`src/rtl/alu_arbiter.sv`:
```
// alu_arbiter: shares one 4-bit combinational ALU between two requesters.
// Round-robin arbitration, one transaction in flight, registered responses.

// 4-bit combinational ALU. Opcode 3'b111 is unsupported and yields zero.
module alu (
  input  logic [2:0] op,
  input  logic [3:0] a,
  input  logic [3:0] b,
  output logic [3:0] y
);

  // Opcode decode; ADD/SUB wrap modulo 16 with no carry/borrow out
  always_comb begin
    y = 4'd0;
    case (op)
      3'b000:  y = a + b;
      3'b001:  y = a - b;
      3'b010:  y = a & b;
      3'b011:  y = a | b;
      3'b100:  y = a ^ b;
      3'b101:  y = a;
      3'b110:  y = b;
      default: y = 4'd0;
    endcase
  end

endmodule

module alu_arbiter #(
  parameter int CNT_W = 8
) (
  input  logic             clk,
  input  logic             rst,
  input  logic             req0_valid,
  output logic             req0_ready,
  input  logic [3:0]       req0_a,
  input  logic [3:0]       req0_b,
  input  logic [2:0]       req0_op,
  output logic             rsp0_valid,
  input  logic             rsp0_ready,
  output logic [3:0]       rsp0_data,
  output logic             rsp0_err,
  input  logic             req1_valid,
  output logic             req1_ready,
  input  logic [3:0]       req1_a,
  input  logic [3:0]       req1_b,
  input  logic [2:0]       req1_op,
  output logic             rsp1_valid,
  input  logic             rsp1_ready,
  output logic [3:0]       rsp1_data,
  output logic             rsp1_err,
  output logic             busy,
  output logic [CNT_W-1:0] done_cnt
);

  localparam logic [1:0] S_IDLE = 2'd0;
  localparam logic [1:0] S_EXEC = 2'd1;
  localparam logic [1:0] S_RESP = 2'd2;

  logic [1:0]       state_q, state_d;
  logic             last_grant_q, last_grant_d;
  logic             id_q, id_d;
  logic [3:0]       a_q, a_d;
  logic [3:0]       b_q, b_d;
  logic [2:0]       op_q, op_d;
  logic [3:0]       data_q, data_d;
  logic             err_q, err_d;
  logic [CNT_W-1:0] done_cnt_q, done_cnt_d;

  logic             winner;
  logic             hs0, hs1;
  logic             rsp_hs;
  logic [3:0]       alu_y;

  // ALU sees only the latched operands, never the live request inputs
  alu u_alu (
    .op (op_q),
    .a  (a_q),
    .b  (b_q),
    .y  (alu_y)
  );

  // Winner selection: a lone requester wins; on a tie the one not served last wins
  always_comb begin
    if (req0_valid && req1_valid) winner = ~last_grant_q;
    else                          winner = req1_valid;
  end

  assign req0_ready = (state_q == S_IDLE) && req0_valid && (winner == 1'b0);
  assign req1_ready = (state_q == S_IDLE) && req1_valid && (winner == 1'b1);
  assign hs0        = req0_valid && req0_ready;
  assign hs1        = req1_valid && req1_ready;

  assign rsp0_valid = (state_q == S_RESP) && (id_q == 1'b0);
  assign rsp1_valid = (state_q == S_RESP) && (id_q == 1'b1);
  // Only the granted channel's ready can complete the response
  assign rsp_hs     = (rsp0_valid && rsp0_ready) || (rsp1_valid && rsp1_ready);

  // Result/err are shown only on the channel currently presenting a response
  assign rsp0_data  = rsp0_valid ? data_q : 4'd0;
  assign rsp1_data  = rsp1_valid ? data_q : 4'd0;
  assign rsp0_err   = rsp0_valid & err_q;
  assign rsp1_err   = rsp1_valid & err_q;

  assign busy       = (state_q != S_IDLE);
  assign done_cnt   = done_cnt_q;

  // Next-state logic for the IDLE -> EXEC -> RESP transaction cycle
  always_comb begin
    state_d      = state_q;
    last_grant_d = last_grant_q;
    id_d         = id_q;
    a_d          = a_q;
    b_d          = b_q;
    op_d         = op_q;
    data_d       = data_q;
    err_d        = err_q;
    done_cnt_d   = done_cnt_q;
    case (state_q)
      S_IDLE: begin
        if (hs0) begin
          a_d     = req0_a;
          b_d     = req0_b;
          op_d    = req0_op;
          id_d    = 1'b0;
          state_d = S_EXEC;
        end else if (hs1) begin
          a_d     = req1_a;
          b_d     = req1_b;
          op_d    = req1_op;
          id_d    = 1'b1;
          state_d = S_EXEC;
        end
      end
      S_EXEC: begin
        data_d  = alu_y;
        err_d   = (op_q == 3'b111);
        state_d = S_RESP;
      end
      S_RESP: begin
        if (rsp_hs) begin
          last_grant_d = id_q;
          done_cnt_d   = done_cnt_q + {{(CNT_W-1){1'b0}}, 1'b1};
          state_d      = S_IDLE;
        end
      end
      default: state_d = S_IDLE;
    endcase
  end

  // State registers; reset discards any transaction in flight
  always_ff @(posedge clk) begin
    if (rst) begin
      state_q      <= S_IDLE;
      last_grant_q <= 1'b1;
      id_q         <= 1'b0;
      a_q          <= 4'd0;
      b_q          <= 4'd0;
      op_q         <= 3'd0;
      data_q       <= 4'd0;
      err_q        <= 1'b0;
      done_cnt_q   <= '0;
    end else begin
      state_q      <= state_d;
      last_grant_q <= last_grant_d;
      id_q         <= id_d;
      a_q          <= a_d;
      b_q          <= b_d;
      op_q         <= op_d;
      data_q       <= data_d;
      err_q        <= err_d;
      done_cnt_q   <= done_cnt_d;
    end
  end

endmodule

```
`config.mk`:
```
export PLATFORM = ihp-sg13g2
export DESIGN_NAME = alu_arbiter
export DESIGN_NICKNAME = d
export VERILOG_FILES = /design/src/rtl/alu_arbiter.sv
export SDC_FILE = /design/constraint.sdc
export NUM_CORES = 1
export LEC_CHECK = 0
export BUFFER_PORTS_ARGS = -buffer_cell sg13g2_buf_2
export CAP_MARGIN = 20
export CELL_PAD_IN_SITES_DETAIL_PLACEMENT = 0
export CELL_PAD_IN_SITES_GLOBAL_PLACEMENT = 1
export CORE_UTILIZATION = 40
export CTS_CLUSTER_SIZE = 8
export DETAILED_ROUTE_END_ITERATION = 8
export HOLD_SLACK_MARGIN = 0.05
export PLACE_DENSITY_LB_ADDON = 0.1
export SLEW_MARGIN = 10
export SYNTH_ARGS = -nofsm -noshare
export SYNTH_HDL_FRONTEND = slang
export SYNTH_SLANG_ARGS = --single-unit
```
`constraint.sdc`:
```
create_clock -name clk -period 3.1 [get_ports clk]
set_clock_uncertainty 0.15 [all_clocks]
set_input_delay 0.775 -clock clk [delete_from_list [all_inputs] [get_ports clk]]
set_output_delay 0.775 -clock clk [all_outputs]
set_load 0.1 [all_outputs]
```
==> summary.md, run 1 <==
| Metric | Value |
|---|---|
| Status | `finished, final reports clean` |
| Grt Metal3 use | `10.6%` |
| Number of global-route vias before repair | `around 2000` |
| Placed instance count | `321` |
| Category of the worst setup path launch point | `input pin` |
| Pre-antenna DRT Iters | `4` |
| Cell area reported after detailed placement | `0.00406 sq mm` |
| Most used flip-flop cell after synthesis | `sg13g2_dfrbpq_1` |
| Relative slew slack | `87.7%` |
| Share of the yosys chip area belonging to registers | `40.2%` |
| Area share of the leading cell type in the synthesized netlist | `40.2%` |
| Number of max-fanout violations in the final report | `0` |
| Post-CTS resize count | `0` |
| Flip-flop and latch count after synthesis | `28` |
| Slew at the pin closest to its max-slew limit | `0.309 ns` |
| Clock H-tree levels | `2` |
| TritonCTS buffer count | `5` |
| CP Data Required Time | `2.17 ns` |
| Crit Path Class | `input pin to output port` |
| Maximum clock frequency | `423 MHz` |
| Cell count along the critical path | `5` |
| Number of maximum-capacitance constraint violations | `0` |
| Post-DRT Antenna Nets | `0` |
| CP Capture Point | `req0_ready` |
| YS warnings | `1` |
| Mean instance size in the synthesized netlist | `14.1 sq um` |
| Number of antenna violations at the first check in global routing | `0` |
| P per Cell Area | `203 mW/mm^2` |
| Final setup violating endpoints | `0` |
| Chip Width | `about 130 microns` |
| Placer Congestion | `~0.5` |
| Reg-to-reg slack, setup | `1.63 ns` |
| TritonCTS clock tree | `built` |
| Library cell with the largest summed area after synthesis | `sg13g2_dfrbpq_1` |
| Initial cell density of the core | `40.9%` |
| Syn Inst Count | `243` |
| Area of the core | `0.00836 sq mm` |
| Sum Neg Setup Slack | `0 ns` |
| Leakage power total | `approximately 280 nW` |
| Worst reg2reg path endpoint | `data_q[1]` |
| Pin count of the biggest net entering global routing | `9` |
| Number of diodes added for antenna fixing | `0` |
| Cell chosen for the clock root | `sg13g2_buf_4` |
| Delay-heaviest family, CP | `buffers and inverters` |
| Clk slew on worst S/H paths | `0.05 ns` |
| Fraction of layout cells with a size suffix above 1 | `18.4%` |
| Chain of cells forming the critical path | `buf_2, inv_1, or2_1, a21oi_1, buf_2` |
| Top cells by count, synth | `sg13g2_a21oi_1, sg13g2_dfrbpq_1, sg13g2_nand2_1` |
| Crit path top cell by count | `sg13g2_buf_2` |
| Slowest stage delay, CP | `roughly 0.28 ns` |
| Clk buf depth | `2` |
| Clock network latency to the later pin of the worst-skew pair | `0.20 ns` |
| Hold violation count in the final report | `0` |
| Number of tap cells inserted | `0` |
| Number of rows in the core area | `24` |
| Switching Power | `approximately 0.20 mW` |
| Total track usage | `5.98%` |
| Hold_buf cts | `0` |
| Setup repair after global routing missed its margin | `no` |
| Capturing element type of the critical path | `output port` |
| Data arrival at the endpoint of the critical path | `1.44 ns` |
| Min-delay src | `err_q` |
| Maximum ir drop on the vdd rail | `approximately 1.3 mV` |
| Vias/cell | `5.49` |
| Reg-to-Reg Start | `op_q[0]` |
| Net switching share of the total power | `a little under a quarter` |
| Drt wl/cell | `20.4 microns` |
| Most repeated cell in the gate-level netlist after synthesis | `sg13g2_a21oi_1` |
| Grt total ovfl | `0` |
| Number of cells on the worst reg-to-reg path | `8` |
| Final-stage net count | `between 300 and 400` |
| Top-level I/O count | `51` |
| Buffers and inverters on the worst path | `3` |
| Start point of the critical path | `req0_valid` |
| Min Tclk post-route | `~2.4 ns` |
| Global-route layer with the greatest usage | `Metal2` |
| Count of buffers inserted at the top-level ports | `50` |
| Final Instance Area | `0.00413 sq mm` |
| Largest cells by area after synthesis | `sg13g2_dfrbpq_1, sg13g2_a21oi_1, sg13g2_a22oi_1` |
| Height of the die | `127 microns` |
| Internal power | `0.640 mW` |
| Total number of vias | `1789` |
| Portion of total power attributed to combinational logic | `between 20% and 30%` |
| Sum of internal, switching and leakage power | `0.837 mW` |
| Synthesized area | `0.00342 sq mm` |
| Final wirelength | `approximately 6600 microns` |
| Area added between synthesis and finish | `20.8%` |
| Number of buffers inserted to repair setup after CTS | `0` |
| Violation count after the first detailed-route iteration | `80` |
| Proportion of power drawn by the clock network | `16.2%` |
| Floorplan die area | `0.0162 sq mm` |
| Cell count of the worst hold path | `2` |
| Grt Metal2 use | `a little over an eighth` |
| Post-route non-filler standard cell count | `326` |
| Crit share post-route | `76.2%` |
| Final Slew Violations | `0` |
| DP HPWL | `~5400 microns` |
| Number of design rule violations left after detail routing | `0` |
| Wire length of the first global-routing pass | `11100 microns` |
| Cell with the largest stage delay on the worst path | `sg13g2_buf_2` |
| Yosys cell types | `30` |
| Worst-path maximum fanout | `6` |
| Sequential power share | `63.6%` |
| Clock sink total | `28` |
| Metal4 Track Usage GR | `0%` |
| Min-delay worst type | `flip-flop to flip-flop` |
-- sequential cells by signal (all words and copies together) (netlist names) --
register,count
err_q,1
id_q,1
b_q,4
state_q,2
a_q,4
last_grant_q,1
done_cnt,8
op_q,3
data_q,4
-- area by class of cell --
| type | count | area (sq um) |
|---|---|---|
| clock buffers | 5 | 72.6 |
| fillers | 520 | 4230 |
| inverters | 10 | 54.4 |
| multi-input cells | 187 | 1840 |
| flip-flops and latches | 28 | 1370 |
| tie cells | 28 | 203 |
| repair buffers | 68 | 584 |
-- metrics by stage --
| step | setup WS (ns) | util [%] | hold WS [ns] |
|---|---|---|---|
| floorplan | 0.643 | - | 0.131 |
| global placement | 0.755 | 48.5 | 0.153 |
| detailed placement | 0.725 | 48.5 | 0.157 |
| CTS | 0.727 | 49.4 | 0.170 |
| global route | 0.691 | 49.4 | 0.195 |
| finish | 0.739 | 49.4 | 0.163 |
-- kinds of logic after synthesis --
| logic type | synth area share [%] |
|---|---|
| other | 0.212 |
| AOI/OAI and AO/OA | 20.3 |
| muxes | 2.18 |
| xor gates and xnor gates | 6.80 |
| buffers and inverters | 5.74 |
| DFF | 40.2 |
| and+or+nand+nor | 24.6 |
-- metal layers --
layer   vias up  routed length [microns]
Metal1      991                        -
Metal2      771                     3380
Metal3       27                     3150
Metal4        0                      110
Metal5        -                        0
-- cell usage in the layout, fill, tap and decap left out, types with 2 or more instances in the layout --
| cell type | count |
|---|---|
| sg13g2_a21oi_1 | 29 |
| sg13g2_dfrbpq_1 | 28 |
| sg13g2_nand2b_1 | 8 |
| sg13g2_xnor2_1 | 8 |
| sg13g2_a221oi_1 | 4 |
| sg13g2_buf_1 | 18 |
| sg13g2_xor2_1 | 8 |
| sg13g2_and2_1 | 18 |
| sg13g2_inv_1 | 10 |
| sg13g2_nand2_1 | 22 |
| sg13g2_a21o_1 | 4 |
| sg13g2_nor2b_1 | 8 |
| sg13g2_a22oi_1 | 18 |
| sg13g2_nand3b_1 | 2 |
| sg13g2_or2_1 | 4 |
| sg13g2_buf_2 | 50 |
| sg13g2_tiehi | 28 |
| sg13g2_nand4_1 | 2 |
| sg13g2_buf_4 | 5 |
| sg13g2_o21ai_1 | 14 |
| sg13g2_nor3_1 | 3 |
| sg13g2_nand3_1 | 6 |
| sg13g2_mux2_1 | 3 |
| sg13g2_nor2_1 | 20 |
-- power by group through the flow --
stage	clock, mW	sequential (mW)	combinational (mW)
6_report	0.136	0.533	0.169
5_1_grt	0.154	0.536	0.191
4_1_cts	0.142	0.533	0.170
3_5_place_dp	0	0.540	0.170
3_3_place_gp	0	0.540	0.169
2_1_floorplan	0	0.535	0.132
-- worst min-delay path: cells and delay by family, from the launching register on --
kind	cells	cell delay (ns)
and+or+nand+nor	1	0.04
DFF	1	0.20
AOI/OAI and AO/OA	1	0.05
-- worst min-delay path by stage --
stage and end:
5_1_grt err_q, 6_report err_q, 4_1_cts err_q, 3_5_place_dp err_q
2_1_floorplan err_q, 3_3_place_gp err_q
(Power assumes the default switching activity.)
==> run 2, diff against run 1 <==
==> constraint.sdc (replaced) <==
create_clock -name clk -period 2.3 [get_ports clk]
set_clock_uncertainty 0.15 [all_clocks]
set_input_delay 0.575 -clock clk [delete_from_list [all_inputs] [get_ports clk]]
set_output_delay 0.575 -clock clk [all_outputs]
set_load 0.1 [all_outputs]
==> run 2 against run 1 <==
  * Clock power rose by 37%
  * Total power rose by 35%
  * Combinational power increased by 35%
  * Via count shrank 0.11%
  * First-iteration DRC count grew 5.0%
  * Non-clock buffer count shrank 1
  * Worst hold slack improved by 0.0077 ns
  * Worst setup slack lost 0.41 ns
  * Count of clock-buffer cells in the layout is the same
  * Largest power group unchanged
==> summary.md, run 2 (synthesis gave the netlist of run 1 again) <==
| Metric | Value |
|---|---|
| Number of cells on the worst reg-to-reg path | `8 (unchanged)` |
| Chip Width | `127 microns (unchanged)` |
| Number of max-fanout violations in the final report | `0 (unchanged)` |
| DP HPWL | `5390 microns (-0.73%)` |
| Number of tap cells inserted | `0 (unchanged)` |
| Data arrival at the endpoint of the critical path | `1.24 ns (-0.20 ns)` |
| Status | `finished, final reports clean` |
| WL Metal2 | `3490 microns (+3.2%)` |
| Pin count of the biggest net entering global routing | `9 (unchanged)` |
| Crit path top cell by count | `sg13g2_buf_2` |
| Detailed-routed wire length on Metal3 | `3170 microns (+0.67%)` |
| Total area of multi-input combinational cells | `0.00184 sq mm (unchanged)` |
| Height of the die | `127 microns (unchanged)` |
| Number of global-route vias before repair | `1926 (-2.0%)` |
| Total number of vias | `1787 (-0.11%)` |
| Minimum setup slack after placement | `0.332 ns (-0.393 ns)` |
| Cell chosen for the clock root | `sg13g2_buf_4` |
| Number of buffers inserted to repair setup after CTS | `0 (unchanged)` |
| CP Data Required Time | `1.57 ns (-0.60 ns)` |
| Clock sink total | `28 (unchanged)` |
| Wire length of the first global-routing pass | `10900 microns (-2.1%)` |
| Final Slew Violations | `0 (unchanged)` |
| Final core utilization | `49.3% (-0.087 points)` |
| Number of antenna violations at the first check in global routing | `0 (unchanged)` |
| Filler cell count | `517 (-0.58%)` |
| Metal4 WL post-DR | `13 microns (-88%)` |
| Hold violation count in the final report | `0 (unchanged)` |
| Post-DRT Antenna Nets | `0 (unchanged)` |
| Area of the core | `0.00836 sq mm (unchanged)` |
| Number of maximum-capacitance constraint violations | `0 (unchanged)` |
| Final setup violating endpoints | `0 (unchanged)` |
| Top-level I/O count | `51 (unchanged)` |
| Final-stage net count | `355 (-0.28%)` |
| Reg-to-reg slack, setup | `0.83 ns (-0.80 ns)` |
| Cell with the largest stage delay on the worst path | `sg13g2_buf_2` |
| Most frequent standard cell in the layout excluding fill and tap cells | `sg13g2_buf_2` |
| Sum Neg Setup Slack | `0 ns (unchanged)` |
| Max FFs per register | `8 (unchanged)` |
| Sum of internal, switching and leakage power | `1.13 mW (+35%)` |
| Placed instance count | `320 (-0.31%)` |
| Slew at the pin closest to its max-slew limit | `0.295 ns (-0.0143 ns)` |
| Commonest cells after routing, fill and taps aside | `sg13g2_buf_2, sg13g2_a21oi_1, sg13g2_dfrbpq_1, sg13g2_tiehi, sg13g2_nand2_1` |
| Total track usage | `5.88% (-0.10 points)` |
| Post-route non-filler standard cell count | `325 (-0.31%)` |
| TritonCTS clock tree | `built` |
| Number of rows in the core area | `24 (unchanged)` |
| Maximum ir drop on the vdd rail | `3.41 mV (+160%)` |
| TritonCTS buffer count | `5 (unchanged)` |
| Floorplan die area | `0.0162 sq mm (unchanged)` |
| Final hold slack | `0.170 ns (+0.00770 ns)` |
| Category of the worst setup path launch point | `input pin` |
| Slowest stage delay, CP | `0.28 ns (about the same)` |
| Clk buf depth | `2 (unchanged)` |
| Worst-path maximum fanout | `6 (unchanged)` |
| Crit share post-route | `85.5%` |
| CP Capture Point | `req0_ready` |
| Leakage power total | `280 nW (+0.39%)` |
| Number of diodes added for antenna fixing | `0 (unchanged)` |
| Chain of cells forming the critical path | `buf_2, inv_1, or2_1, a21oi_1, buf_2` |
| Initial cell density of the core | `40.9% (unchanged)` |
| Maximum clock frequency | `approximately 510 MHz` |
| Drt wl/cell | `20.5 microns (+0.81%)` |
| Setup repair after global routing missed its margin | `no` |
| Cell area reported after detailed placement | `0.00405 sq mm (-0.18%)` |
| Clk slew on worst S/H paths | `0.05 ns (about the same)` |
| Clock network latency to the later pin of the worst-skew pair | `0.20 ns (about the same)` |
| Post-layout worst setup margin | `0.333 ns (-0.406 ns)` |
| Capturing element type of the critical path | `output port` |
| Final Instance Area | `0.00412 sq mm (-0.18%)` |
| Vias/cell | `5.50 (+0.20%)` |
| Area added between synthesis and finish | `20.6%` |
| Reg-to-Reg Start | `op_q[0]` |
| Violation count after the first detailed-route iteration | `84 (+5.0%)` |
| Sequential cell area | `0.00137 sq mm (unchanged)` |
| Pre-antenna DRT Iters | `4 (unchanged)` |
| Crit Path Class | `input pin to output port` |
| Number of design rule violations left after detail routing | `0 (unchanged)` |
| Min-delay worst type | `flip-flop to flip-flop` |
| Relative slew slack | `88.2% (+0.57 points)` |
| Start point of the critical path | `req0_valid` |
| Grt total ovfl | `0 (unchanged)` |
| Worst reg2reg path endpoint | `data_q[1]` |
| Fraction of layout cells with a size suffix above 1 | `18.5% (+0.057 points)` |
| P per Cell Area | `275 mW/mm^2 (+36%)` |
| Placer Congestion | `0.496 (-0.84%)` |
| Count of buffers inserted at the top-level ports | `50 (unchanged)` |
| Hold_buf cts | `0 (unchanged)` |
| Clock H-tree levels | `2 (unchanged)` |
| Final wirelength | `6680 microns (+0.50%)` |
| Post-CTS resize count | `0 (unchanged)` |
| Min Tclk post-route | `between 1.5 and 2 ns` |
==> run 2: layer usage <==
metal	part of all wire (%)	global-route usage [%]
Metal5	0	0
Metal3	48	10.3
Metal2	52	13.6
Metal4	0.19	0
==> run 2: area by class of cell <==
type,count,area share (%)
clock buffer,5,1.76
inverter,10,1.32
multi-input combinational,187,44.7
sequential,28,33.3
tie,28,4.93
timing repair buffer,67,14.0
==> run 2: worst min path at each step <==
| stage | start | end | slack, ns | depth (start not counted) |
|---|---|---|---|---|
| floorplan | err_q | err_q | 0.13 | 2 |
| global placement | err_q | err_q | 0.15 | 2 |
| detailed placement | err_q | err_q | 0.16 | 2 |
| CTS | err_q | err_q | 0.17 | 2 |
| global route | data_q[1] | data_q[1] | 0.20 | 2 |
| finish | err_q | err_q | 0.17 | 2 |
==> run 2: worst max-delay path: cells and delay by family <==
| kind | cells | cell delay, ns |
|---|---|---|
| AO/OA/AOI/OAI | 1 | 0.19 |
| buffers and inverters | 3 | 0.37 |
| AND/OR/NAND/NOR | 1 | 0.11 |
==> run 2: power by group <==
| part | internal, mW | switching, mW |
|---|---|---|
| clock | 0.0807 | 0.105 |
| sequential | 0.695 | 0.0245 |
| combinational | 0.0869 | 0.141 |
| total | 0.862 | 0.271 |
==> run 3, diff against run 2 <==
--- a/config.mk
+++ b/config.mk
@@ -7,13 +7,14 @@
 export LEC_CHECK = 0
 export BUFFER_PORTS_ARGS = -buffer_cell sg13g2_buf_2
 export CAP_MARGIN = 20
-export CELL_PAD_IN_SITES_DETAIL_PLACEMENT = 0
+export CELL_PAD_IN_SITES_DETAIL_PLACEMENT = 1
 export CELL_PAD_IN_SITES_GLOBAL_PLACEMENT = 1
 export CORE_UTILIZATION = 40
 export CTS_CLUSTER_SIZE = 8
 export DETAILED_ROUTE_END_ITERATION = 8
 export HOLD_SLACK_MARGIN = 0.05
 export PLACE_DENSITY_LB_ADDON = 0.1
+export RECOVER_POWER = 100
 export SLEW_MARGIN = 10
 export SYNTH_ARGS = -nofsm -noshare
 export SYNTH_HDL_FRONTEND = slang
==> run 3 against run 2 <==
  * Critical path depth stayed put
  * Wire length increased by 7.3%
  * Die area is the same
  * Sequential share of layout area up 0.45 points
  * Utilization shrank 0.65 points
  * Sequential cell count did not move
  * Sequential power barely moved
  * Total power fell by 0.37%
  * Non-clock buffer count stayed put
  * Worst setup slack got worse by 0.11 ns
  * Critical endpoint unchanged
  * Largest cell class unchanged
==> summary.md, run 3 (synthesis gave the netlist of run 1 again) <==
| Metric | Value |
|---|---|
| Final Slew Violations | `0 (unchanged)` |
| Number of diodes added for antenna fixing | `0 (unchanged)` |
| Crit Path Class | `input pin to output port` |
| Post-DRT Antenna Nets | `0 (unchanged)` |
| Final core utilization | `48.6% (-0.65 points)` |
| Status | `finished, final reports clean` |
| DP HPWL | `5940 microns (+10%)` |
| Cell area reported after detailed placement | `0.00405 sq mm (unchanged)` |
| Floorplan die area | `0.0162 sq mm (unchanged)` |
| Initial cell density of the core | `40.9% (unchanged)` |
| Leakage power total | `250 nW (-11%)` |
| Fraction of layout cells with a size suffix above 1 | `9.54% (-8.9 points)` |
| TritonCTS buffer count | `5 (unchanged)` |
| Final setup violating endpoints | `0 (unchanged)` |
| Hold_buf cts | `0 (unchanged)` |
| Height of the die | `127 microns (unchanged)` |
| Clk slew on worst S/H paths | `0.05 ns (about the same)` |
| Sum of internal, switching and leakage power | `1.13 mW (-0.37%)` |
| Area of the core | `0.00836 sq mm (unchanged)` |
| Drt wl/cell | `22.0 microns (+7.3%)` |
| Post-CTS resize count | `0 (unchanged)` |
| Slowest stage delay, CP | `0.39 ns (+0.11 ns)` |
| Maximum clock frequency | `481 MHz (-5.4%)` |
| Placer Congestion | `0.496 (unchanged)` |
| Crit share post-route | `90.4% (+4.9 points)` |
| TritonCTS clock tree | `built` |
| Clk buf depth | `2 (unchanged)` |
| Chip Width | `127 microns (unchanged)` |
| Min Tclk post-route | `2.08 ns (+0.112 ns)` |
| Final Instance Area | `0.00407 sq mm (-1.3%)` |
| Post-layout worst setup margin | `0.221 ns (-0.112 ns)` |
| Number of tap cells inserted | `0 (unchanged)` |
| Commonest cells after routing, fill and taps aside | `sg13g2_buf_1, sg13g2_a21oi_1, sg13g2_dfrbpq_1, sg13g2_tiehi, sg13g2_buf_2` |
| Pin count of the biggest net entering global routing | `9 (unchanged)` |
| Wire length of the first global-routing pass | `12100 microns (+11%)` |
| Number of global-route vias before repair | `2010 (+4.4%)` |
| Final hold slack | `0.170 ns (-0.000348 ns)` |
| Count of buffers inserted at the top-level ports | `50 (unchanged)` |
| Chain of cells forming the critical path | `buf_1, inv_1, or2_1, a21oi_1, buf_1` |
| Vias/cell | `5.52 (+0.34%)` |
| Hold violation count in the final report | `0 (unchanged)` |
| Pre-antenna DRT Iters | `4 (unchanged)` |
| Category of the worst setup path launch point | `input pin` |
| Data arrival at the endpoint of the critical path | `1.35 ns (+0.11 ns)` |
| Total number of vias | `1793 (+0.34%)` |
| WL Metal2 | `3840 microns (+10%)` |
| Total track usage | `6.43% (+0.55 points)` |
| Slew at the pin closest to its max-slew limit | `0.431 ns (+0.137 ns)` |
| Minimum setup slack after placement | `0.333 ns (+0.000975 ns)` |
| Setup repair after global routing missed its margin | `no` |
| Min-delay src | `err_q` |
| Metal4 WL post-DR | `40 microns (+210%)` |
| Top-level I/O count | `51 (unchanged)` |
| Most frequent standard cell in the layout excluding fill and tap cells | `sg13g2_buf_1` |
| Capturing element type of the critical path | `output port` |
| Sum Neg Setup Slack | `0 ns (unchanged)` |
| Reg-to-reg slack, setup | `0.72 ns (-0.11 ns)` |
| Grt total ovfl | `0 (unchanged)` |
| Relative slew slack | `82.8% (-5.4 points)` |
| Maximum ir drop on the vdd rail | `2.71 mV (-21%)` |
| Number of rows in the core area | `24 (unchanged)` |
| Detailed-routed wire length on Metal3 | `3280 microns (+3.5%)` |
| Worst-path maximum fanout | `6 (unchanged)` |
| Cell chosen for the clock root | `sg13g2_buf_4` |
| Crit path top cell by count | `sg13g2_buf_1` |
| Number of max-fanout violations in the final report | `0 (unchanged)` |
| Placed instance count | `320 (unchanged)` |
| Reg-to-Reg Start | `op_q[1]` |
| CP Data Required Time | `1.57 ns (about the same)` |
| Start point of the critical path | `req0_valid` |
| Number of antenna violations at the first check in global routing | `0 (unchanged)` |
| Max FFs per register | `8 (unchanged)` |
| P per Cell Area | `278 mW/mm^2 (+0.96%)` |
| Area added between synthesis and finish | `19.0%` |
| Number of buffers inserted to repair setup after CTS | `0 (unchanged)` |
| Number of design rule violations left after detail routing | `0 (unchanged)` |
| Number of maximum-capacitance constraint violations | `0 (unchanged)` |
| Clock network latency to the later pin of the worst-skew pair | `0.20 ns (about the same)` |
| Post-route non-filler standard cell count | `325 (unchanged)` |
| Min-delay worst type | `flip-flop to flip-flop` |
| Clock sink total | `28 (unchanged)` |
| Violation count after the first detailed-route iteration | `65 (-23%)` |
| Final wirelength | `7160 microns (+7.3%)` |
| Clock H-tree levels | `2 (unchanged)` |
| Cell with the largest stage delay on the worst path | `sg13g2_buf_1` |
| Final-stage net count | `355 (unchanged)` |
run 3: changes by cell type in the layout (fill, tap and decap cells not counted):
cell,delta
sg13g2_and4_1,+1
sg13g2_nand2_1,+1
sg13g2_nand2_2,-1
sg13g2_buf_1,+25
sg13g2_and3_2,-1
sg13g2_nor2_1,+1
sg13g2_and4_2,-1
sg13g2_and3_1,+1
sg13g2_nor2_2,-1
sg13g2_buf_2,-25
run 3: metal layers:
layer,vias up,track usage [%],part of all wire (%)
Metal5,-,0,0
Metal2,797,15.7,54
Metal1,992,-,-
Metal3,4,10.6,46
Metal4,0,0,0.56
run 3: power breakdown:
part | switching, mW | internal [mW]
clock | 0.102 | 0.0806
sequential | 0.0247 | 0.695
combinational | 0.142 | 0.0839
run 3: path summary, 6_finish.rpt:
path / endpoint / depth (start not counted)
hold / removal: err_q / 2
setup reg to reg: data_q[2] / 7
setup / recovery: req0_ready / 5
hold reg to reg: err_q / 2
run 3: layout make-up:
cell class                 instances  area, sq um
sequential                        28         1370
fill                             632         4290
clock buffer                       5         72.6
tie                               28          203
timing repair buffer              67          532
multi-input combinational        187         1830
inverter                          10         54.4
run 3: critical path, delay by kind of cell:
kind	cells	cell delay (ns)
buf+inv	3	0.48
simple gates	1	0.11
compound gates	1	0.18
